File: src/rtl/sub_csel16_pipe.sv
// Two-stage valid/ready carry-select subtractor: diff = a - b - bin, with block
// borrow-generate/propagate and signed overflow for composing wider subtractors.
module sub_csel16_pipe #(
  parameter int N = 16
) (
  input  logic         clk,
  input  logic         rst,
  input  logic         in_valid,
  output logic         in_ready,
  input  logic [N-1:0] a,
  input  logic [N-1:0] b,
  input  logic         bin,
  output logic         out_valid,
  input  logic         out_ready,
  output logic [N-1:0] diff,
  output logic         bout,
  output logic         bgen,
  output logic         bprop,
  output logic         ovf
);
  localparam int M = N / 2;

  logic         s1_valid, s2_valid;
  logic         adv1, adv2;
  logic [M-1:0] a_lo, b_lo, a_hi, b_hi;
  logic [M-1:0] bin_ext, one_ext;

  logic [M-1:0] dlo, dh0, dh1;
  logic         gl, pl, gh, ph;
  logic         bin_r, amsb, bmsb;

  logic         sel;
  logic [M-1:0] dhi;

  assign adv2      = !s2_valid || out_ready;
  assign adv1      = !s1_valid || adv2;
  assign in_ready  = adv1;
  assign out_valid = s2_valid;

  assign a_lo    = a[M-1:0];
  assign b_lo    = b[M-1:0];
  assign a_hi    = a[N-1:M];
  assign b_hi    = b[N-1:M];
  assign bin_ext = {{(M-1){1'b0}}, bin};
  assign one_ext = {{(M-1){1'b0}}, 1'b1};

  // Stage 1: low half plus both high-half candidates, one per possible low borrow.
  always_ff @(posedge clk) begin
    if (rst) begin
      s1_valid <= 1'b0;
      dlo      <= '0;
      dh0      <= '0;
      dh1      <= '0;
      gl       <= 1'b0;
      pl       <= 1'b0;
      gh       <= 1'b0;
      ph       <= 1'b0;
      bin_r    <= 1'b0;
      amsb     <= 1'b0;
      bmsb     <= 1'b0;
    end else if (adv1) begin
      s1_valid <= in_valid;
      dlo      <= a_lo - b_lo - bin_ext;
      dh0      <= a_hi - b_hi;
      dh1      <= a_hi - b_hi - one_ext;
      gl       <= a_lo < b_lo;
      pl       <= a_lo == b_lo;
      gh       <= a_hi < b_hi;
      ph       <= a_hi == b_hi;
      bin_r    <= bin;
      amsb     <= a[N-1];
      bmsb     <= b[N-1];
    end
  end

  // Low-half borrow rebuilt from generate/propagate; identical to the low-half borrow-out.
  assign sel = gl | (pl & bin_r);
  assign dhi = sel ? dh1 : dh0;

  always_ff @(posedge clk) begin
    if (rst) begin
      s2_valid <= 1'b0;
      diff     <= '0;
      bout     <= 1'b0;
      bgen     <= 1'b0;
      bprop    <= 1'b0;
      ovf      <= 1'b0;
    end else if (adv2) begin
      s2_valid <= s1_valid;
      diff     <= {dhi, dlo};
      bout     <= gh | (ph & gl) | (ph & pl & bin_r);
      bgen     <= gh | (ph & gl);
      bprop    <= ph & pl;
      ovf      <= (amsb ^ bmsb) & (dhi[M-1] ^ amsb);
    end
  end

endmodule

File: config.mk
export PLATFORM = ihp-sg13g2
export DESIGN_NAME = sub_csel16_pipe
export DESIGN_NICKNAME = d
export VERILOG_FILES = /design/src/rtl/sub_csel16_pipe.sv
export SDC_FILE = /design/constraint.sdc
export NUM_CORES = 1
export LEC_CHECK = 0
export CAP_MARGIN = 25
export CORE_ASPECT_RATIO = 1.2
export CORE_MARGIN = 20
export CORE_UTILIZATION = 60
export CTS_BUF_LIST = sg13g2_buf_4 sg13g2_buf_8 sg13g2_buf_16
export DETAILED_ROUTE_END_ITERATION = 10
export DONT_BUFFER_PORTS = 1
export PLACE_DENSITY = 0.78
export REMOVE_ABC_BUFFERS = 1
export SLEW_MARGIN = 20
export SYNTH_ARGS = -nofsm -noshare
export SYNTH_HDL_FRONTEND = slang
export SYNTH_SLANG_ARGS = --single-unit
File: constraint.sdc
create_clock -name clk -period 3.7 [get_ports clk]
set_input_delay 0 -clock clk [delete_from_list [all_inputs] [get_ports clk]]
set_output_delay 0 -clock clk [all_outputs]
set_load 0.01 [all_outputs]
# Word level (Yosys, flattened, before mapping)
# Cells that the tools add are included.
dict set report totals {
  elab_cells 40
  regBits 53
  out_inout_bits 22
  input_bits 37
}
dict set report op_classes {
  n_bitwise 10
  eq_ne 2
  magnitude_cmp 2
  n_reduce_logical 4
  muxes 1
  add_sub_neg 4
}
# operator n
set op_table {}
lappend op_table {{8-bit equality test} 2}
lappend op_table {{8-bit < comparator} 2}
lappend op_table {{8-bit subtractor} 2}
lappend op_table {{8-bit two-way mux} 1}
lappend op_table {{8-bit by 1-bit subtractor with 8-bit output} 1}
lappend op_table {{8-bit by 1-bit subtractor with 8-bit output, second input constant} 1}
lappend op_table {{1-bit AND} 5}
lappend op_table {{1-bit OR} 3}
lappend op_table {{1-bit zero test} 2}
lappend op_table {{1-bit logical OR} 2}
lappend op_table {{1-bit bitwise XOR} 2}

# Longest topological paths before layout
# Gate-level depths: netlist of the first run.
dict set report depth {
  depth_word 5
  ltp_mapped 9
  ltp_nobuf 8
}

# Worst setup path after synthesis of the first run
# OpenSTA, ideal clock, no wires.
dict set report synth_timing {
  kind {input-to-reg}
  start {in b[8]}
  end {reg dh1[7]}
  setup_ns 0.130
  arrival_ns 1.117
  stages 9
  path_slack_ns 2.453
  path_buffers 1
  required_time_ns 3.570
  path_cell_list {nor2b_2 > buf_8 > a221oi_1 > nor4_1 > nor3_2 > xnor2_1 > and3_2 > xor2_1 > a21oi_1}
}
dict set report synth_between {
  elab_chain_cells 2
}
# element line
set synth_rtl {}
lappend synth_rtl {{start: declaration} 11} ;# input logic [N-1:0] b,
lappend synth_rtl {{8-bit subtractor} 65} ;# dh1 <= a_hi - b_hi - one_ext;
lappend synth_rtl {{8-bit by 1-bit subtractor with 8-bit output} 65}
lappend synth_rtl {{end signal: assignment} 65}
lappend synth_rtl {{end: declaration} 28} ;# logic [M-1:0] dlo, dh0, dh1;
# Every way passes these cells.
# A chain may end at the register's enable or synchronous reset.

# Worst setup path after layout of the first run
dict set report layout_timing {
  start {reg s2_valid (netlist: out_valid)}
  end {reg dh1[2]}
}
dict set report layout_between {
  elab_chain_cells 3
}
# element line
set layout_rtl {}
lappend layout_rtl {{start: declaration} 23} ;# logic s1_valid, s2_valid;
lappend layout_rtl {{start signal: assignment} 89} ;# s2_valid <= s1_valid;
lappend layout_rtl {{1-bit zero test} 35} ;# assign adv2 = !s2_valid || out_ready;
lappend layout_rtl {{1-bit logical OR} 35}
lappend layout_rtl {{1-bit logical OR} 36} ;# assign adv1 = !s1_valid || adv2;
# Every way passes these cells.

==> metrics.txt, run 1 <==
period utilization=38.4%; largest area contributor in the netlist=dfrbpq_1; setup TNS=0 ns; fin crit period=1.42 ns; Root Buffer=buf_4; CTS tree=done; Req. time, crit path=3.81 ns; Fillers=537; # DRC=0; Max-Slew Margin vs Limit=87.6%; Post-Syn Area=0.00637 mm^2; full die area=0.0205 mm^2; top-count cell post-synth=nand2_1; worst-margin pin slew=0.310 ns; htree depth=3; CP Class=flop to flop; Setup violations, final=0; Hold Crit Start=a[8]; synth warn=1; Metal4 Wirelength=370 um; Total GRT Usage=7.49%; area grow syn2layout=7.37%; clock-pin slew on the worst setup and hold paths=0.05 ns; aggregate global routing overflow=0; Lkg Pwr=239 nW; top cells by count, synth=60 x nand2_1, 59 x nor2_1, 53 x dfrbpq_1, 42 x a21oi_1, 30 x o21ai_1; vias in the first global route=2992; Max-Cap Viols=0; largest net degree at the start of global routing=47; DP Area=0.00653 mm^2; clock insertion delay at the later pin of the skew report=0.23 ns; outcome=finished, final reports clean; post_cts resized=0; RSZ-0062 raised after global routing=no; Metal3 WL post-DR=4.98 mm; DRT iter0 DRCs=183; Rows=29; drt wl/cell=21.6 um; Via density=6.00; largest stage delay on the critical path=0.23 ns; Tap Cells=0; antenna viol nets, final=0; # port buffers=0; Bufs and invs on worst path=3; layout cell share with drive strength beyond 1=4.07%; startpoint class of the critical path=flop; chip width=134 um; Metal2 Wirelength=5.75 mm; Final HPWL DP=8.61 mm; Boundary Pins=59; Worst Hold Class=primary input to flop; pwr dens=182 mW/mm^2; drt pass-1 iters=5; crit-path cells=nand2b_1 > nor2_1 > inv_1 > buf_1 > buf_1 > nor2_1 > nor3_1; Max Slew Vio Count=0; first-pass GRT wire length=17.8 mm; Top delay family on crit path=simple AND/OR/NAND/NOR gates; max-fanout violation count=0; routability cong.=0.526; number of CTS-inserted buffers=9; CTS Buffer Depth=2; nets@finish=552; crit end category=flop; Fin Clk Skew=0.00308 ns; Netlist cell types=33; initial antenna violation count=0; final hold vios=0; Critical Path Start=out_valid; synthesized netlist cell count=448; Syn Area/Cell=14.2 um^2; Total Power=0.00124 W; sequential-to-total area share from yosys stat=40.7%; Core ar.=0.0103 mm^2; ANT cells=0; total wire length=11.1 mm; crit path max fanout=8; Die Y=153 um; CTS Sinks=53; slowest CP cell=dfrbpq_1; most used flip-flop cell after synthesis=dfrbpq_1; Initial Util=62.1%; Fmax achieved=704 MHz; peak supply drop=2.06 mV; most area-consuming cells after synthesis=dfrbpq_1 41%, nand2_1 6.8%, nor2_1 6.7%; total number of vias=3094; design area=0.00684 mm^2; Worst EP arrival=1.53 ns; Yosys top cell area share=40.7%; number of synthesized register bits=53; r2r startpoint=out_valid
==> sequential cells by signal, summed over array words and instances, names as in the netlist <==
register,cells
dlo,8
ph,1
gl,1
bin_r,1
diff,16
dh0,8
ovf,1
bprop,1
pl,1
out_valid,1
s1_valid,1
bout,1
bmsb,1
bgen,1
amsb,1
gh,1
dh1,8
==> metrics by stage <==
stage / hold slack [ns] / worst slack, ns / std cells / utilization (%)
2_1_floorplan: 0.0527 / 1.43 / 474 / -
3_3_place_gp: 0.0768 / 2.39 / 490 / 63.7
3_5_place_dp: 0.0795 / 2.29 / 490 / 63.7
4_1_cts: 0.0133 / 2.26 / 509 / 66.2
5_1_grt: 0.0343 / 2.12 / 516 / 66.7
6_report: 0.0292 / 2.28 / 516 / 66.7
==> cell type report <==
cell class                 count  area, um^2  area share [%]
clock inverter                 3        16.3           0.239
tie                           53         385            5.62
timing repair buffer          30         281            4.11
clock buffer                   9         131            1.91
inverter                      22         138            2.01
sequential                    53        2600            37.9
multi-input combinational    346        3300            48.2
==> what timing repair did <==
item | 4_1_cts | 5_1_grt
setup buffers | 0 | 0
endpoints found under the hold margin | 47 | 0
hold buffers | 7 | 0
==> routing by layer <==
layer | global-route usage, % | up-vias | share of wire (%)
Metal2 | 19.4 | 1361 | 52
Metal1 | - | 1642 | -
Metal4 | 0 | 5 | 3.3
Metal5 | 0 | - | 0.24
Metal3 | 11.5 | 86 | 45
==> layout by cell type, fill, tap and decap left out <==
| master | instances |
|---|---|
| inv_8 | 1 |
| inv_2 | 3 |
| nor2b_1 | 14 |
| or4_2 | 1 |
| nor4_1 | 4 |
| a22oi_1 | 4 |
| a21oi_1 | 42 |
| and3_1 | 2 |
| nand2_1 | 60 |
| tiehi | 53 |
| or2_1 | 2 |
| nand2b_2 | 2 |
| a221oi_1 | 9 |
| nor3_2 | 2 |
| and3_2 | 1 |
| mux2_1 | 9 |
| buf_1 | 23 |
| nand3_1 | 16 |
| xor2_1 | 9 |
| dlygate4sd3_1 | 7 |
| xnor2_1 | 14 |
| dfrbpq_1 | 53 |
| inv_1 | 21 |
| or3_1 | 3 |
| nand4_1 | 7 |
| nand2b_1 | 17 |
| nand3b_1 | 3 |
| nor2_1 | 59 |
| nor2b_2 | 2 |
| a21o_1 | 5 |
| buf_4 | 9 |
| and2_1 | 4 |
| nor3_1 | 25 |
| o21ai_1 | 30 |
==> tightest hold or removal path: stages <==
cell,delay (ns)
nand2b_2,0.05
xnor2_1,0.07
nor2_1,0.07
nor3_1,0.04
==> final timing paths <==
| path | slack, ns | to | cells after the start |
|---|---|---|---|
| worst min register to register | 0.30 | dlo[3] | 2 |
| worst max register to register | 2.28 | dh1[2] | 7 |
| worst min-delay path | 0.03 | dh1[1] | 4 |
| worst max-delay path | 2.28 | dh1[2] | 7 |
==> cell families (layout without fill, tap and decap cells) <==
kind of cell	after synthesis	count (layout)	share of synthesized area, %
xor+xnor	23	23	5.24
simple gates	224	224	29.9
buf+inv	48	64	7.43
flops	53	53	40.7
compound gates	90	90	14.0
other cells	1	53	0.114
mux	9	9	2.56
==> report_power, final <==
part	switching, W	internal, W	total, W
logic	0.0000974	0.0000784	0.000176
registers	0.0000229	0.000836	0.000859
clock network	0.000116	0.0000920	0.000208
total	0.000236	0.00101	0.00124
No activity file was read; power rests on OpenSTA's default activity.
==> run 2, diff against run 1 <==
CORE_UTILIZATION = 57   (was 60)
clock period = 1.2 ns   (was 3.7 ns; I/O delays follow)
==> run 2 against run 1 <==
Compared with the run above:
- critical path depth shrank 1
- worst setup slack got worse by 2.2 ns
- core utilization is 0.13 points higher
- count of clock-buffer cells in the layout unchanged
- cell count increased by 4.3%
- largest power group unchanged
- first-iteration DRC count decreased by 29%
- power rose to 3.1 times the previous value
- highest routed layer is now Metal4
- flip-flop and latch count unchanged
==> metrics.txt, run 2 (synthesis results as in run 1) <==
outcome=finished, final reports clean; Worst Hold Class=primary input to flop; total wire length=11.1 mm (about the same); Setup violations, final=0 (unchanged); largest stage delay on the critical path=0.35 ns (+0.12 ns); Fin Clk Skew=0.00516 ns (+0.00208 ns); number of CTS-inserted buffers=9 (unchanged); Top delay family on crit path=buffers and inverters; Total GRT Usage=7.23% (-0.26 points); Worst path most repeated cell=buf_1; max-fanout violation count=0 (unchanged); # Post-CTS Setup Buffers=0 (unchanged); drt wl/cell=20.7 um (-4.0%); # port buffers=0 (unchanged); Tap Cells=0 (unchanged); Reg with most FFs=diff; full die area=0.0213 mm^2 (+3.8%); CTS Buffer Depth=2 (unchanged); Via density=5.71 (-4.7%); max reg flops=16 (unchanged); post-placement cell count=510 (+4.1%); initial antenna violation count=0 (unchanged); largest net degree at the start of global routing=46 (-2.1%); Lkg Pwr=246 nW (+3.3%); Die Y=156 um (+1.9%); crit-path cells=dlygate4sd3_1 > buf_1 > buf_1 > buf_1 > buf_1 > nor3_1; Metal3 WL post-DR=5.08 mm (+2.2%); CP Class=primary input to flop; Metal2 Wirelength=5.87 mm (+1.9%); total number of vias=3074 (-0.65%); # DRC=0 (unchanged); Root Buffer=buf_4; pwr dens=549 mW/mm^2 (+200%); CTS Sinks=53 (unchanged); vias in the first global route=3133 (+4.7%); Fmax achieved=923 MHz; Worst EP arrival=1.20 ns (-0.33 ns); period utilization=90.3%; startpoint class of the critical path=primary input; clock-pin slew on the worst setup and hold paths=0.05 ns (about the same); DRT iter0 DRCs=130 (-29%); Rows=29 (unchanged); chip width=137 um (+1.8%); drt pass-1 iters=4 (-1); layout cell share with drive strength beyond 1=5.02% (+0.95 points); Core ar.=0.0105 mm^2 (+2.6%); Final Non-Filler Cells=538 (+4.3%); worst-margin pin slew=0.228 ns (-0.0824 ns); crit end category=flop; Boundary Pins=59 (unchanged); clock insertion delay at the later pin of the skew report=0.23 ns (about the same); Max-Slew Margin vs Limit=90.9% (+3.3 points); crit path max fanout=8 (unchanged); ANT cells=0 (unchanged); Bufs and invs on worst path=5 (+2); htree depth=3 (unchanged); hold slack=0.0176 ns (-0.0116 ns); routability cong.=0.515 (-2.2%); area grow syn2layout=10.3%; first-pass GRT wire length=17.8 mm (about the same); Final HPWL DP=8.77 mm (+1.8%); antenna viol nets, final=0 (unchanged); fin crit period=1.08 ns; CTS tree=done; commonest non-fill, non-tap cell in the layout=nand2_1; Max-Cap Viols=0 (unchanged); aggregate global routing overflow=0 (unchanged); commonest non-fill, non-tap cells in the layout=60 x nand2_1, 59 x nor2_1, 53 x dfrbpq_1, 53 x tiehi, 42 x a21oi_1; R2R setup slack=0.12 ns (-2.16 ns); Max Slew Vio Count=0 (unchanged); peak supply drop=5.54 mV (+170%); RSZ-0062 raised after global routing=no; nets@finish=574 (+4.0%); final hold vios=0 (unchanged); Metal4 Wirelength=185 um (-50%); slowest CP cell=dlygate4sd3_1; Initial Util=60.6% (-1.6 points); Req. time, crit path=1.32 ns (-2.49 ns)
-- run 2: per-layer routing --
metal,global-route usage [%],up-vias,share of wire [%]
Metal1,-,1679,-
Metal2,17.6,1346,53
Metal3,11.9,49,46
Metal4,0,0,1.7
Metal5,0,-,0
-- run 2: repair_timing --
action | CTS | global route
hold buffers | 8 | 1
setup endpoints to repair | 0 | 14
gates resized for setup | 0 | 3
endpoints found under the hold margin | 48 | 1
-- run 2: where the power goes --
part           internal (W)  total (W)  switching [W]
Combinational      0.000261   0.000568       0.000307
Sequential          0.00258    0.00265      0.0000691
Clock              0.000284   0.000645       0.000361
Total               0.00312    0.00386       0.000736
-- run 2: worst min-delay path, cell delays in order --
cell      delay (ns)
nand2b_1        0.04
a221oi_1        0.07
nand4_1         0.05
a21oi_1         0.06
-- run 2: area by class of cell --
type	instances	area, um^2
tie	53	385
fill	563	3490
clock buffer	9	131
sequential	53	2600
inverter	22	138
multi-input combinational	346	3300
timing repair buffer	52	470
clock inverter	3	16.3
-- run 2: path summary, 6_finish.rpt --
check	startpoint	endpoint	cells after the start
worst max-delay path	rst	dlo[2]	6
worst min-delay path	b[7]	gl	4
worst max register to register	out_valid	diff[1]	6
worst min register to register	dlo[6]	dlo[6]	2
-- run 2: stage by stage --
step                      power [W]  setup TNS, ns  area, um^2  util (%)  setup slack [ns]
after floorplan             0.00307         -30.75        6420         -             -1.07
after global placement      0.00318       -0.00150        6680      63.5          -0.00150
after detailed placement    0.00320         -0.109        6680      63.5           -0.0426
after CTS                   0.00387              0        6960      66.1            0.0346
after global routing        0.00402              0        7030      66.8           0.00256
final                       0.00386              0        7030      66.8             0.117
==> run 3, diff against run 2 <==
CORE_ASPECT_RATIO = 0.9   (was 1.2)
CORE_UTILIZATION = 25   (was 57)
PLACE_DENSITY = not set   (was 0.78)
==> run 3 against run 2 <==
Compared with the run above:
- combinational power is essentially flat
- critical path type unchanged
- maximum frequency shrank 0.88%
- hold slack lost 0.012 ns
- clock skew shrank 0.0025 ns
- core utilization shrank 38 points
- critical endpoint is now ph
==> metrics.txt, run 3 (synthesis results as in run 1) <==
outcome=finished, final reports clean; antenna viol nets, final=0 (unchanged); clock insertion delay at the later pin of the skew report=0.17 ns (-0.06 ns); Critical Path Start=b[8]; Fmax achieved=915 MHz (-0.88%); full die area=0.0399 mm^2 (+87%); htree depth=3 (unchanged); total number of vias=3060 (-0.46%); final hold vios=0 (unchanged); drt wl/cell=23.6 um (+14%); Reg with most FFs=diff; Total Power=0.00422 W (+9.3%); largest net degree at the start of global routing=46 (unchanged); crit path max fanout=4 (-4); Core ar.=0.0248 mm^2 (+140%); combinational power share=13.5% (-1.2 points); total wire length=12.8 mm (+15%); Tap Cells=0 (unchanged); routability cong.=0.479 (-7.0%); chip width=208 um (+53%); Rows=39 (+34%); nets@finish=578 (+0.70%); DRT iter0 DRCs=110 (-15%); layout cell share with drive strength beyond 1=5.35% (+0.33 points); # DRC=0 (unchanged); CTS Sinks=53 (unchanged); Worst EP arrival=1.14 ns (-0.06 ns); Req. time, crit path=1.25 ns (-0.07 ns); worst-margin pin slew=0.320 ns (+0.0928 ns); first-pass GRT wire length=19.6 mm (+10%); clock network power share=23.4% (+6.7 points); initial antenna violation count=0 (unchanged); switching fraction of total power=19.1% (about the same); Final HPWL DP=10.2 mm (+16%); Worst Hold Class=primary input to flop; pwr dens=591 mW/mm^2 (+7.7%); Max-Cap Viols=0 (unchanged); Total GRT Usage=4.30% (-2.9 points); post-layout util=28.8% (-38 points); R2R setup slack=0.12 ns (about the same); drt pass-1 iters=4 (unchanged); setup TNS=0 ns (unchanged); crit end category=flop; Root Buffer=buf_8; # port buffers=0 (unchanged); max-fanout violation count=0 (unchanged); CTS Buffer Depth=2 (unchanged); ANT cells=0 (unchanged); startpoint class of the critical path=primary input; CTS tree=done; Max-Slew Margin vs Limit=87.2% (-3.7 points); commonest non-fill, non-tap cell in the layout=nand2_1; Seq pwr share=63.1% (-5.5 points); clock-pin slew on the worst setup and hold paths=0.03 ns (-0.02 ns); CP Class=primary input to flop; aggregate global routing overflow=0 (unchanged); fin crit period=1.09 ns (+0.00963 ns); area grow syn2layout=11.9%; Die Y=191 um (+23%); Lkg Pwr=1120 nW (+350%); Hold Crit Start=bin; r2r startpoint=out_valid; Via density=5.65 (-1.2%); Initial Util=25.7% (-35 points); vias in the first global route=3217 (+2.7%); number of CTS-inserted buffers=9 (unchanged); period utilization=91.1% (+0.80 points); Setup violations, final=0 (unchanged); sw power=0.000805 W (+9.4%); hold slack=0.00507 ns (-0.0125 ns); P_int=0.00341 W (+9.2%); commonest non-fill, non-tap cells in the layout=60 x nand2_1, 59 x nor2_1, 53 x dfrbpq_1, 53 x tiehi; Boundary Pins=59 (unchanged); peak supply drop=4.44 mV (-20%); max reg flops=16 (unchanged); RSZ-0062 raised after global routing=no; Max Slew Vio Count=0 (unchanged); Fin Clk Skew=0.00267 ns (-0.00249 ns)
-- run 3: cell count changes in the layout (fill, tap and decap cells not counted) --
cell	change
buf_8	+10
buf_4	-9
buf_1	+5
dlygate4sd3_1	-3
buf_2	+1
-- run 3: critical path, cell delays in order --
cell and delay [ns]:
nor2b_2 0.12, nor3_1 0.10, buf_1 0.09, nor3_2 0.14
mux2_1 0.20, o21ai_1 0.13, and3_2 0.19, nand3_1 0.10
a21oi_1 0.08
-- run 3: final timing paths --
check                               to  cells past startpoint
worst max register to register  dh0[3]                      7
worst max-delay path                ph                      9
worst min-delay path            dlo[0]                      3
worst min register to register  dlo[0]                      2
-- run 3: power groups by stage --
stage	Combinational [W]	Sequential, W	Clock (W)
floorplan	0.000414	0.00266	0
global placement	0.000526	0.00269	0
detailed placement	0.000530	0.00269	0
CTS	0.000565	0.00267	0.00101
global route	0.000644	0.00268	0.00107
finish	0.000568	0.00266	0.000988
-- run 3: layer usage --
layer / global-route usage (%) / part of all wire (%) / routed length [um] / up-vias
Metal3: 7.57 / 47 / 6070 / 22
Metal4: 0 / 0.85 / 109 / 0
Metal5: 0 / 0 / 0 / -
Metal2: 9.86 / 52 / 6600 / 1348
Metal1: - / - / - / 1690
-- run 3: timing repair --
action	CTS	global route
setup endpoints to repair	0	2
resized for setup	0	0
hold buffers	6	0
setup buffers	0	2
endpoints found under the hold margin	45	0
-- run 3: area by class of cell --
type | count | area [um^2]
sequential | 53 | 2600
inverter | 22 | 138
timing repair buffer | 56 | 490
fill | 1712 | 17600
multi-input combinational | 346 | 3300
clock inverter | 3 | 16.3
clock buffer | 9 | 212
tie | 53 | 385
-- run 3: stage by stage --
stage / instance area, um^2 / worst slack [ns] / std cells
global route: 7130 / 0.00294 / 542
CTS: 7070 / 0.0184 / 533
floorplan: 6420 / -1.07 / 474
finish: 7130 / 0.107 / 542
detailed placement: 6740 / -0.105 / 515
global placement: 6740 / -0.0482 / 515
